`config.mk`:
```
export PLATFORM = ihp-sg13g2
export DESIGN_NAME = lru_array
export DESIGN_NICKNAME = d
export VERILOG_FILES = /design/src/rtl/lru_array.sv
export SDC_FILE = /design/constraint.sdc
export NUM_CORES = 1
export LEC_CHECK = 0
export BUFFER_PORTS_ARGS = -buffer_cell sg13g2_buf_2
export CAP_MARGIN = 20
export CORE_MARGIN = 22
export CORE_UTILIZATION = 30
export DETAILED_ROUTE_END_ITERATION = 10
export PLACE_DENSITY_LB_ADDON = 0.3
export SETUP_SLACK_MARGIN = 0.5
export SYNTH_ARGS = -nofsm -noshare
export SYNTH_HDL_FRONTEND = slang
export SYNTH_SLANG_ARGS = --single-unit
```
`constraint.sdc`:
```
create_clock -name clk -period 4.8 [get_ports clk]
set_input_delay 0.24 -clock clk [delete_from_list [all_inputs] [get_ports clk]]
set_output_delay 0.24 -clock clk [all_outputs]
set_load 0.005 [all_outputs]
```
`src/rtl/lru_array.sv`:
```
`default_nettype none
// ============================================================================
// Module   : lru_array
// Purpose  : Per-set true-LRU ordering for a set-associative structure.
//            Each set keeps an ordered list of way indices (position 0 =
//            MRU, position WAYS-1 = LRU). A touch promotes a way to MRU; an
//            invalidate demotes a way to LRU. After reset every set is
//            initialised to the default order, one set per cycle, and
//            ready rises once all sets hold a valid order.
// Ports    : clk        - single clock, rising edge
//            reset      - synchronous, active-high
//            ready      - all sets initialised; updates accepted
//            touch      - promote touch_way to MRU in touch_set
//            touch_set  - set index for touch
//            touch_way  - way index for touch
//            inval      - demote inval_way to LRU in inval_set
//            inval_set  - set index for inval
//            inval_way  - way index for inval
//            query_set  - set whose victim / mru are reported
//            victim     - LRU way of query_set (from stored state)
//            mru        - MRU way of query_set (from stored state)
//            repair     - one-cycle pulse when a corrupt order is rewritten
// Config   : define LRU_SELF_REPAIR_EN to enable the permutation check that
//            rewrites a corrupt set order with the default order.
// Revision : 1.0 - initial release
// ============================================================================
module lru_array #(
    parameter int WAYS = 4,
    parameter int SETS = 8
) (
    input  logic                      clk,
    input  logic                      reset,
    output logic                      ready,
    input  logic                      touch,
    input  logic [$clog2(SETS)-1:0]   touch_set,
    input  logic [$clog2(WAYS)-1:0]   touch_way,
    input  logic                      inval,
    input  logic [$clog2(SETS)-1:0]   inval_set,
    input  logic [$clog2(WAYS)-1:0]   inval_way,
    input  logic [$clog2(SETS)-1:0]   query_set,
    output logic [$clog2(WAYS)-1:0]   victim,
    output logic [$clog2(WAYS)-1:0]   mru,
    output logic                      repair
);

    localparam int c_way_w = $clog2(WAYS);
    localparam int c_set_w = $clog2(SETS);

    typedef logic [WAYS-1:0][c_way_w-1:0] order_t;

    // Position of way w in order o. A corrupt order may lack w entirely;
    // the LRU position is then used so the result is still well defined.
    function automatic int f_pos(input order_t o, input logic [c_way_w-1:0] w);
        int p;
        p = WAYS - 1;
        for (int i = WAYS - 1; i >= 0; i--) begin
            if (o[i] == w) p = i;
        end
        return p;
    endfunction

    // Promote w to position 0; entries above its old slot slide down one.
    function automatic order_t f_touch(input order_t o, input logic [c_way_w-1:0] w);
        order_t n;
        int     p;
        p = f_pos(o, w);
        for (int i = 0; i < WAYS; i++) begin
            if (i == 0)      n[i] = w;
            else if (i <= p) n[i] = o[i-1];
            else             n[i] = o[i];
        end
        return n;
    endfunction

    // Demote w to position WAYS-1; entries below its old slot slide up one.
    function automatic order_t f_inval(input order_t o, input logic [c_way_w-1:0] w);
        order_t n;
        int     p;
        p = f_pos(o, w);
        for (int i = 0; i < WAYS; i++) begin
            if (i < p)              n[i] = o[i];
            else if (i == WAYS - 1) n[i] = w;
            else                    n[i] = o[i+1];
        end
        return n;
    endfunction

    // True when every way index 0..WAYS-1 appears somewhere in the order.
    function automatic logic f_is_perm(input order_t o);
        logic ok;
        logic found;
        ok = 1'b1;
        for (int v = 0; v < WAYS; v++) begin
            found = 1'b0;
            for (int i = 0; i < WAYS; i++) begin
                if (o[i] == c_way_w'(v)) found = 1'b1;
            end
            if (!found) ok = 1'b0;
        end
        return ok;
    endfunction

    order_t               r_order [SETS];
    logic                 r_ready;
    logic [c_set_w-1:0]   r_cnt;
    logic                 r_repair;

    order_t               w_default;
    order_t               w_touch_old;
    order_t               w_inval_old;
    order_t               w_touch_new;
    order_t               w_inval_new;
    logic                 w_touch_en;
    logic                 w_inval_en;
    logic                 w_same;
    logic                 w_touch_bad;
    logic                 w_inval_bad;

    always_comb begin
        w_default = '0;
        for (int i = 0; i < WAYS; i++) begin
            w_default[i] = c_way_w'(WAYS - 1 - i);
        end
    end

    assign w_touch_en  = touch & r_ready;
    assign w_inval_en  = inval & r_ready;
    assign w_same      = w_touch_en & w_inval_en & (touch_set == inval_set);
    assign w_touch_old = r_order[touch_set];
    assign w_inval_old = r_order[inval_set];

`ifdef LRU_SELF_REPAIR_EN
    assign w_touch_bad = ~f_is_perm(w_touch_old);
    assign w_inval_bad = ~f_is_perm(w_inval_old);
`else
    assign w_touch_bad = 1'b0;
    assign w_inval_bad = 1'b0;
`endif

    // A same-set touch+inval collapses into one write on the touch path:
    // touch is applied first and the inval acts on that result.
    always_comb begin
        w_touch_new = f_touch(w_touch_old, touch_way);
        if (w_same) w_touch_new = f_inval(w_touch_new, inval_way);
        if (w_touch_bad) w_touch_new = w_default;
        w_inval_new = f_inval(w_inval_old, inval_way);
        if (w_inval_bad) w_inval_new = w_default;
    end

    always_ff @(posedge clk) begin
        if (reset) begin
            r_ready  <= 1'b0;
            r_cnt    <= '0;
            r_repair <= 1'b0;
        end else begin
            r_repair <= (w_touch_en & w_touch_bad) | (w_inval_en & w_inval_bad);
            if (!r_ready) begin
                r_order[r_cnt] <= w_default;
                r_cnt          <= r_cnt + 1'b1;
                if (r_cnt == c_set_w'(SETS - 1)) r_ready <= 1'b1;
            end else begin
                if (w_touch_en) r_order[touch_set] <= w_touch_new;
                if (w_inval_en && !w_same) r_order[inval_set] <= w_inval_new;
            end
        end
    end

    // Reported from stored state only; a same-cycle update shows next cycle.
    assign ready  = r_ready;
    assign repair = r_repair;
    assign victim = r_ready ? r_order[query_set][WAYS-1] : '0;
    assign mru    = r_ready ? r_order[query_set][0]      : c_way_w'(WAYS - 1);

endmodule
`default_nettype wire
```
==> results of run 1 <==
-- state kept, by name (all words and copies together) (netlist names) --
| name | count |
|---|---|
| r_cnt | 3 |
| ready | 1 |
| r_order | 64 |
-- per-layer routing --
layer | vias to the layer above | global-route usage (%) | routed length (um)
Metal2 | 2683 | 17.0 | 13500
Metal5 | - | 0 | 14
Metal1 | 2674 | - | -
Metal4 | 4 | 0.202 | 1280
Metal3 | 193 | 11.4 | 12600
-- where the power goes --
group	switching [uW]	internal [uW]
clock	222	506
combinational	262	211
sequential	77.6	907
total	561	1620
-- final timing paths --
| check | startpoint | end | cells after the start |
|---|---|---|---|
| setup / recovery | touch_set[2] | r_order[5][5] | 13 |
| hold / removal | reset | r_cnt[0] | 2 |
| setup reg to reg | r_order[1][1] | r_order[5][5] | 10 |
| hold reg to reg | r_cnt[0] | r_cnt[0] | 2 |
-- worst register-to-register path, delay by kind of cell, from the launching register on --
kind / cells / stage delay [ns]
and+or+nand+nor: 4 / 0.60
AOI/OAI and AO/OA: 4 / 1.13
xor gates and xnor gates: 1 / 0.29
muxes: 1 / 0.14
DFF: 1 / 0.25
-- cell families (layout without fill, tap and decap cells) --
| logic type | after synthesis | after routing | share of synthesized area, % |
|---|---|---|---|
| simple gates | 225 | 225 | 18.6 |
| compound gates | 212 | 212 | 21.9 |
| buf+inv | 99 | 127 | 8.31 |
| flops | 68 | 68 | 32.0 |
| mux | 59 | 59 | 15.8 |
| xor+xnor | 23 | 23 | 3.21 |
| other cells | 2 | 69 | 0.139 |
-- through the flow --
| stage | instance area [um2] | hold slack [ns] | util (%) | setup WS, ns |
|---|---|---|---|---|
| final | 11500 | 0.0801 | 33.5 | 1.98 |
| after global routing | 11500 | 0.0380 | 33.5 | 1.86 |
| after CTS | 11500 | 0.0528 | 33.5 | 2.05 |
| after detailed placement | 10700 | 0.317 | 31.1 | 1.72 |
| after global placement | 10700 | 0.324 | 31.1 | 1.80 |
| after floorplan | 10900 | 0.300 | - | 2.77 |
-- cell usage in the layout, fill, tap and decap left out, drive strengths merged --
master / n
a21o: 34
a21oi: 30
a221oi: 20
a22oi: 57
and2: 24
and3: 2
and4: 4
buf: 82
dfrbpq: 68
inv: 45
mux2: 30
mux4: 29
nand2: 59
nand2b: 11
nand3: 20
nand3b: 3
nand4: 6
nor2: 57
nor2b: 21
nor3: 9
nor4: 2
o21ai: 71
or2: 5
or3: 2
tiehi: 68
tielo: 1
xnor2: 19
xor2: 4
-- area by class of cell --
type / instances / share of cell area, %
Tie cell: 69 / 4.34
Clock buffer: 17 / 6.49
Sequential cell: 68 / 28.9
Multi-Input combinational cell: 519 / 53.8
Inverter: 33 / 1.57
Clock inverter: 12 / 0.566
Timing Repair Buffer: 65 / 4.42
==> parameters.txt, run 1 <==
Parameter                              Value

Floorplanning
  Std cell rows ... 49
  CORE AREA ... 0.0345 mm2
  Full die area ... 0.0531 mm2
  Io pins ... 23
  Vertical die dimension ... 230 um
  Starting Density ... 30.2%
  Well-tap cell count ... 0
  Width of the chip ... 230 um

Timing
  Sum of negative setup slack ... 0 ns
  RSZ-0062 raised after global routing ... false
  Setup violations, final ... 0
  Worst-case clock skew ... 0.00292 ns
  Max-slew violation total from the final report ... 0
  Slew at the pin with the worst max-slew slack ... 0.521 ns
  Number of max-fanout violations in the final report ... 1
  Count of endpoints failing hold in the final timing report ... 0
  Time the worst path needs with I/O delays and setup ... 2.82 ns
  Fraction of the cycle the final worst path needs ... 58.8%
  Worst-case headroom to the max-slew limit ... 79.2%
  Peak clock frequency supported by timing ... 355 MHz

Finish
  FILL cells ... 2278
  Ratio of cells with drive above 1 in the final layout ... 6.51%
  Number of nets in the layout ... 790
  Area growth from synthesis to layout ... 10.8%
  Diode insertion count for antenna repair ... 0
  Multi-input combinational cell area ... 0.00621 mm2
  Combined flip-flop and latch cell area ... 0.00333 mm2
  Post-layout instance count excluding filler cells ... 783

Global route
  Largest net degree at the start of global routing ... 17
  Global-route usage over all layers ... 6.99%
  Initial antenna violation count ... 0
  First-pass GRT wire length ... 40.3 mm
  Overall overflow remaining after global route ... 0
  Vias in the first global route ... 5507

Outcome
  Run status ... finished, violations left
  Failing checks ... fanout limit

Critical path
  Worst R2R Setup Slack ... 2.24 ns
  Maximum fanout along the worst path ... 8
  Critical path class ... in2reg
  Cell Chain, Critical Path ... buf_2, buf_1, buf_1, mux4_1, mux2_1, inv_1, nor2_1, a221oi_1, a21oi_2, or2_1, mux2_1, o21ai_1, o21ai_1
  Signal arrival time at the worst endpoint ... 2.99 ns
  Critical path launch point type ... input pin
  CP bufs+invs ... 4
  Slowest-stage cell, CP ... sg13g2_a221oi_1
  Critical path endpoint category ... register
  Max stage delay on crit path ... 0.42 ns
  Required time at the worst-slack endpoint ... 4.96 ns
  Top delay family on crit path ... compound AO/OA/AOI/OAI gates

Drt
  Average wire per cell in the routed design ... 35.0 um
  Number of detailed-route iterations in the first pass ... 5
  Vias per cell ... 7.09
  Residual antenna-violating net count after detailed routing ... 0
  DRC marker count from the first detailed-route iteration ... 413
  DRC errors left ... 0
  Via count ... 5554
  Final routed wirelength across all metal layers ... 27.4 mm

Clock tree
  Register clock-pin slew on the reported worst setup and hold paths ... 0.03 ns
  Hold buffers post-CTS ... 0
  Bufs on Longest Clock Path ... 2
  Clock tree from TritonCTS ... done
  CTS H-tree lvls ... 4
  Total clock buffers created by CTS ... 17
  Post-cts repair resize count ... 0
  Post-CTS Repair Setup Buffers ... 0
  Sink Count ... 68
  Clk root buf ... sg13g2_buf_8
  Worst-skew pair later-pin latency ... 0.30 ns

Yosys
  Count of state elements after synthesis ... 68
  Most used flip-flop cell after synthesis ... sg13g2_dfrbpq_1
  Netlist Area Pre-Place ... 0.0104 mm2
  Post-Synthesis Mean Instance Area ... 15.1 um2
  Post-synthesis cell count ... 688
  Area share of the leading cell type in the synthesized netlist ... 32.0%
  Synth Warn # ... 1
  Post-synth top area cell ... sg13g2_dfrbpq_1
  Number of distinct library cells after synthesis ... 37
  Share of synthesized area occupied by flip-flops and latches ... 32.0%
  Commonest cells in the synthesized netlist ... sg13g2_o21ai_1, sg13g2_dfrbpq_1, sg13g2_a22oi_1, sg13g2_nor2_1, sg13g2_nand2_1
  Most repeated cell in the gate-level netlist after synthesis ... sg13g2_o21ai_1
  Largest cells by area after synthesis ... sg13g2_dfrbpq_1, sg13g2_mux4_1, sg13g2_o21ai_1

Power
  Power Total ... 2190 uW
  Largest voltage drop on the vdd net ... 5.32 mV
  P per Cell Area ... 189 mW/mm2
  Leakage power total ... 1.48 uW

Flow run
  Max-cap check violation count ... 0

Min path
  Class of the most critical hold timing path ... in2reg

Placed design
  Post-detailed-placement half-perimeter wirelength ... 21.3 mm
  Input/output buffers ... 21
  Cell count after placement ... 754
  RD Place Congestion ... 0.486
(Power assumes the default switching activity.)
==> run 2, diff against run 1 <==
- ABC_AREA: default -> 1
- clock period: 4.8 -> 2.43 ns (I/O delays scaled with it)
==> run 2 against run 1 <==
  * The flow still finishes with violations (fanout limit)
  * Die area is 9.9% lower
  * Area after synthesis is 12% lower
  * Sequential share of layout area is 2.5 points higher
  * Critical path depth increased by 2
  * Combinational power increased by 37%
  * Worst setup slack got worse by 1.3 ns
  * Sequential cell count unchanged
  * Synthesized cell count up 2.0%
  * Hold slack worse by 0.015 ns
  * Critical endpoint is now r_order[0][7]
  * Largest cell class unchanged
  * Highest routed layer unchanged
==> parameters.txt, run 2 <==
Parameter                              Value

Global route
  Routing layer with the top usage in global route ... Metal2
  Overall overflow remaining after global route ... 0
  Global-route usage over all layers ... 7.80%
  First-pass GRT wire length ... 40.7 mm
  Global Route Metal4 Usage ... 1.01%
  Metal2 Usage GRT ... 18.7%
  Largest net degree at the start of global routing ... 17
  Initial antenna violation count ... 0
  Metal3 routing resource usage after global routing ... 12.1%
  Vias in the first global route ... 5505

Yosys
  Number of distinct library cells after synthesis ... 34
  Post-synth top area cell ... sg13g2_dfrbpq_1
  Netlist Area Pre-Place ... 0.00915 mm2
  Count of state elements after synthesis ... 68
  Commonest cells in the synthesized netlist ... sg13g2_nand2_1, sg13g2_a22oi_1, sg13g2_inv_1
  Post-synthesis cell count ... 702
  Largest cells by area after synthesis ... sg13g2_dfrbpq_1, sg13g2_a22oi_1, sg13g2_nand2_1
  Share of synthesized area occupied by flip-flops and latches ... 36.4%
  Post-Synthesis Mean Instance Area ... 13.0 um2
  Most repeated cell in the gate-level netlist after synthesis ... sg13g2_nand2_1
  Most used flip-flop cell after synthesis ... sg13g2_dfrbpq_1
  Synth Warn # ... 1
  Area share of the leading cell type in the synthesized netlist ... 36.4%

Critical path
  Capturing point of the worst reg2reg path ... r_order[0][7]
  Critical path endpoint category ... register
  Max stage delay on crit path ... 0.23 ns
  R2r startpoint ... r_order[2][0]
  Slowest-stage cell, CP ... sg13g2_buf_1
  Cell Chain, Critical Path ... buf_2, inv_2, buf_1, nand3_1, nand3_1, nand2_2, nand2_1, nand2_1, nand2_1, nand2_2, a21o_1, o21ai_1, o21ai_1, buf_1, o21ai_1
  Critical path launch point type ... input pin
  Cells on worst reg2reg path ... 13
  Worst R2R Setup Slack ... 0.64 ns
  Maximum fanout along the worst path ... 8
  Start point of the critical path ... touch_set[0]
  Required time at the worst-slack endpoint ... 2.59 ns
  Worst setup endpoint ... r_order[0][7]
  Critical path class ... in2reg
  Signal arrival time at the worst endpoint ... 1.95 ns

Finish
  Diode insertion count for antenna repair ... 0
  Highest-count cells in the layout ignoring fill and taps ... sg13g2_nand2_1, sg13g2_a22oi_1, sg13g2_inv_1
  Most flops, register ... r_order
  Number of nets in the layout ... 845
  Utilization after layout ... 35.1%
  Area growth from synthesis to layout ... 16.3%
  Most common library cell in the layout ignoring fill and taps ... sg13g2_nand2_1
  Flip-flop count of the largest register, all copies and words added ... 64
  FILL cells ... 2045
  Post-layout instance count excluding filler cells ... 838
  Ratio of cells with drive above 1 in the final layout ... 13.1%
  Final instance area ... 0.0106 mm2

Outcome
  Failing checks ... fanout limit
  Run status ... finished, violations left

Drt
  Number of detailed-route iterations in the first pass ... 4
  DRC errors left ... 0
  Vias per cell ... 6.75
  Average wire per cell in the routed design ... 33.2 um
  Via count ... 5657
  Final routed wirelength across all metal layers ... 27.9 mm
  DRC marker count from the first detailed-route iteration ... 443
  Residual antenna-violating net count after detailed routing ... 0

Clock tree
  Register clock-pin slew on the reported worst setup and hold paths ... 0.03 ns
  CTS H-tree lvls ... 4
  Sink Count ... 68
  Worst-skew pair later-pin latency ... 0.30 ns
  Clk root buf ... sg13g2_buf_8
  Clock tree from TritonCTS ... done
  Bufs on Longest Clock Path ... 2
  Total clock buffers created by CTS ... 17

Placed design
  RD Place Congestion ... 0.507
  Input/output buffers ... 21
  Total cell area at the placement stage ... 0.00975 mm2
  Post-detailed-placement half-perimeter wirelength ... 20.4 mm
  Cell count after placement ... 805

Timing
  Worst-case headroom to the max-slew limit ... 82.1%
  Worst hold slack after final layout ... 0.0655 ns
  Time the worst path needs with I/O delays and setup ... 1.79 ns
  Max-slew violation total from the final report ... 0
  Sum of negative setup slack ... 0 ns
  Slew at the pin with the worst max-slew slack ... 0.450 ns
  Setup violations, final ... 0
  Number of max-fanout violations in the final report ... 1
  Peak clock frequency supported by timing ... 558 MHz
  RSZ-0062 raised after global routing ... false
  Worst-case clock skew ... 0.0125 ns
  Count of endpoints failing hold in the final timing report ... 0
  Fraction of the cycle the final worst path needs ... 73.7%

Power
  P per Cell Area ... 374 mW/mm2
  Largest voltage drop on the vdd net ... 23.5 mV
  Leakage power total ... 1.27 uW

Flow run
  Max-cap check violation count ... 0

Floorplanning
  CORE AREA ... 0.0303 mm2
  Well-tap cell count ... 0
  Width of the chip ... 219 um
  Starting Density ... 30.2%
  Full die area ... 0.0478 mm2
  Vertical die dimension ... 219 um
  Io pins ... 23
  Std cell rows ... 46

Min path
  Class of the most critical hold timing path ... in2reg
[run 2: cell count changes in the layout (fill, tap and decap cells not counted), moves of 26 or more]
cell	delta
sg13g2_a22oi_1	+37
sg13g2_a21o_1	-31
sg13g2_inv_1	+43
sg13g2_nor2_1	-37
sg13g2_mux4_1	-29
sg13g2_nand2_1	+48
sg13g2_nand3_1	+52
sg13g2_mux2_1	-26
[run 2: cell type report]
cell class              instances  area [um2]  area share [%]
multi-input cells             514        4890            45.9
flip-flops and latches         68        3330            31.3
clock buffers                  17         749            7.04
repair buffers                 75         633            5.95
tie cells                      69         501            4.70
inverters                      83         477            4.48
clock inverters                12        65.3           0.614
[run 2: report_power, final]
| group | internal, uW | switching (uW) | total [uW] |
|---|---|---|---|
| Combinational | 231 | 417 | 648 |
| Sequential | 1760 | 114 | 1880 |
| Clock | 1000 | 453 | 1450 |
[run 2: cell families after synthesis]
kind of cell,Yosys count,synth area share (%)
AOI/OAI and AO/OA,212,23.1
xor gates and xnor gates,14,2.22
buffers and inverters,118,10.1
DFF,68,36.4
muxes,4,0.793
other,2,0.159
and+or+nand+nor,284,27.2
[run 2: metrics by stage]
step                total power, uW  setup WS [ns]
CTS                            3970          0.593
global placement               2510          0.277
floorplan                      2320          0.957
global route                   4120          0.506
finish                         3980          0.639
detailed placement             2510          0.234
[run 2: worst min-delay path by stage]
| stage | slack, ns | depth (start not counted) | start | endpoint |
|---|---|---|---|---|
| floorplan | 0.17 | 1 | reset | ready |
| global placement | 0.29 | 2 | reset | ready |
| detailed placement | 0.28 | 2 | reset | ready |
| CTS | 0.05 | 3 | inval_way[0] | r_order[3][6] |
| global route | 0.03 | 3 | inval_way[0] | r_order[3][6] |
| finish | 0.07 | 3 | inval_way[0] | r_order[3][6] |
[run 2: what timing repair did]
action                                  4_1_cts  5_1_grt
hold buffers                                  1        0
resized for setup                             0        9
endpoints found under the setup margin        6       43
endpoints found under the hold margin         3        0
pin swaps                                     0        3
setup buffers                                 3        0
[run 2: worst max-delay path, delay by kind of cell]
kind / cells / cell delay [ns]
buf+inv: 4 / 0.65
simple gates: 7 / 0.61
compound gates: 4 / 0.57
[run 2: routing by layer]
| metal | share of wire, % | wire, um | vias up |
|---|---|---|---|
| Metal1 | - | - | 2674 |
| Metal2 | 46 | 12800 | 2629 |
| Metal3 | 43 | 12000 | 321 |
| Metal4 | 9.6 | 2690 | 33 |
| Metal5 | 1.2 | 341 | - |
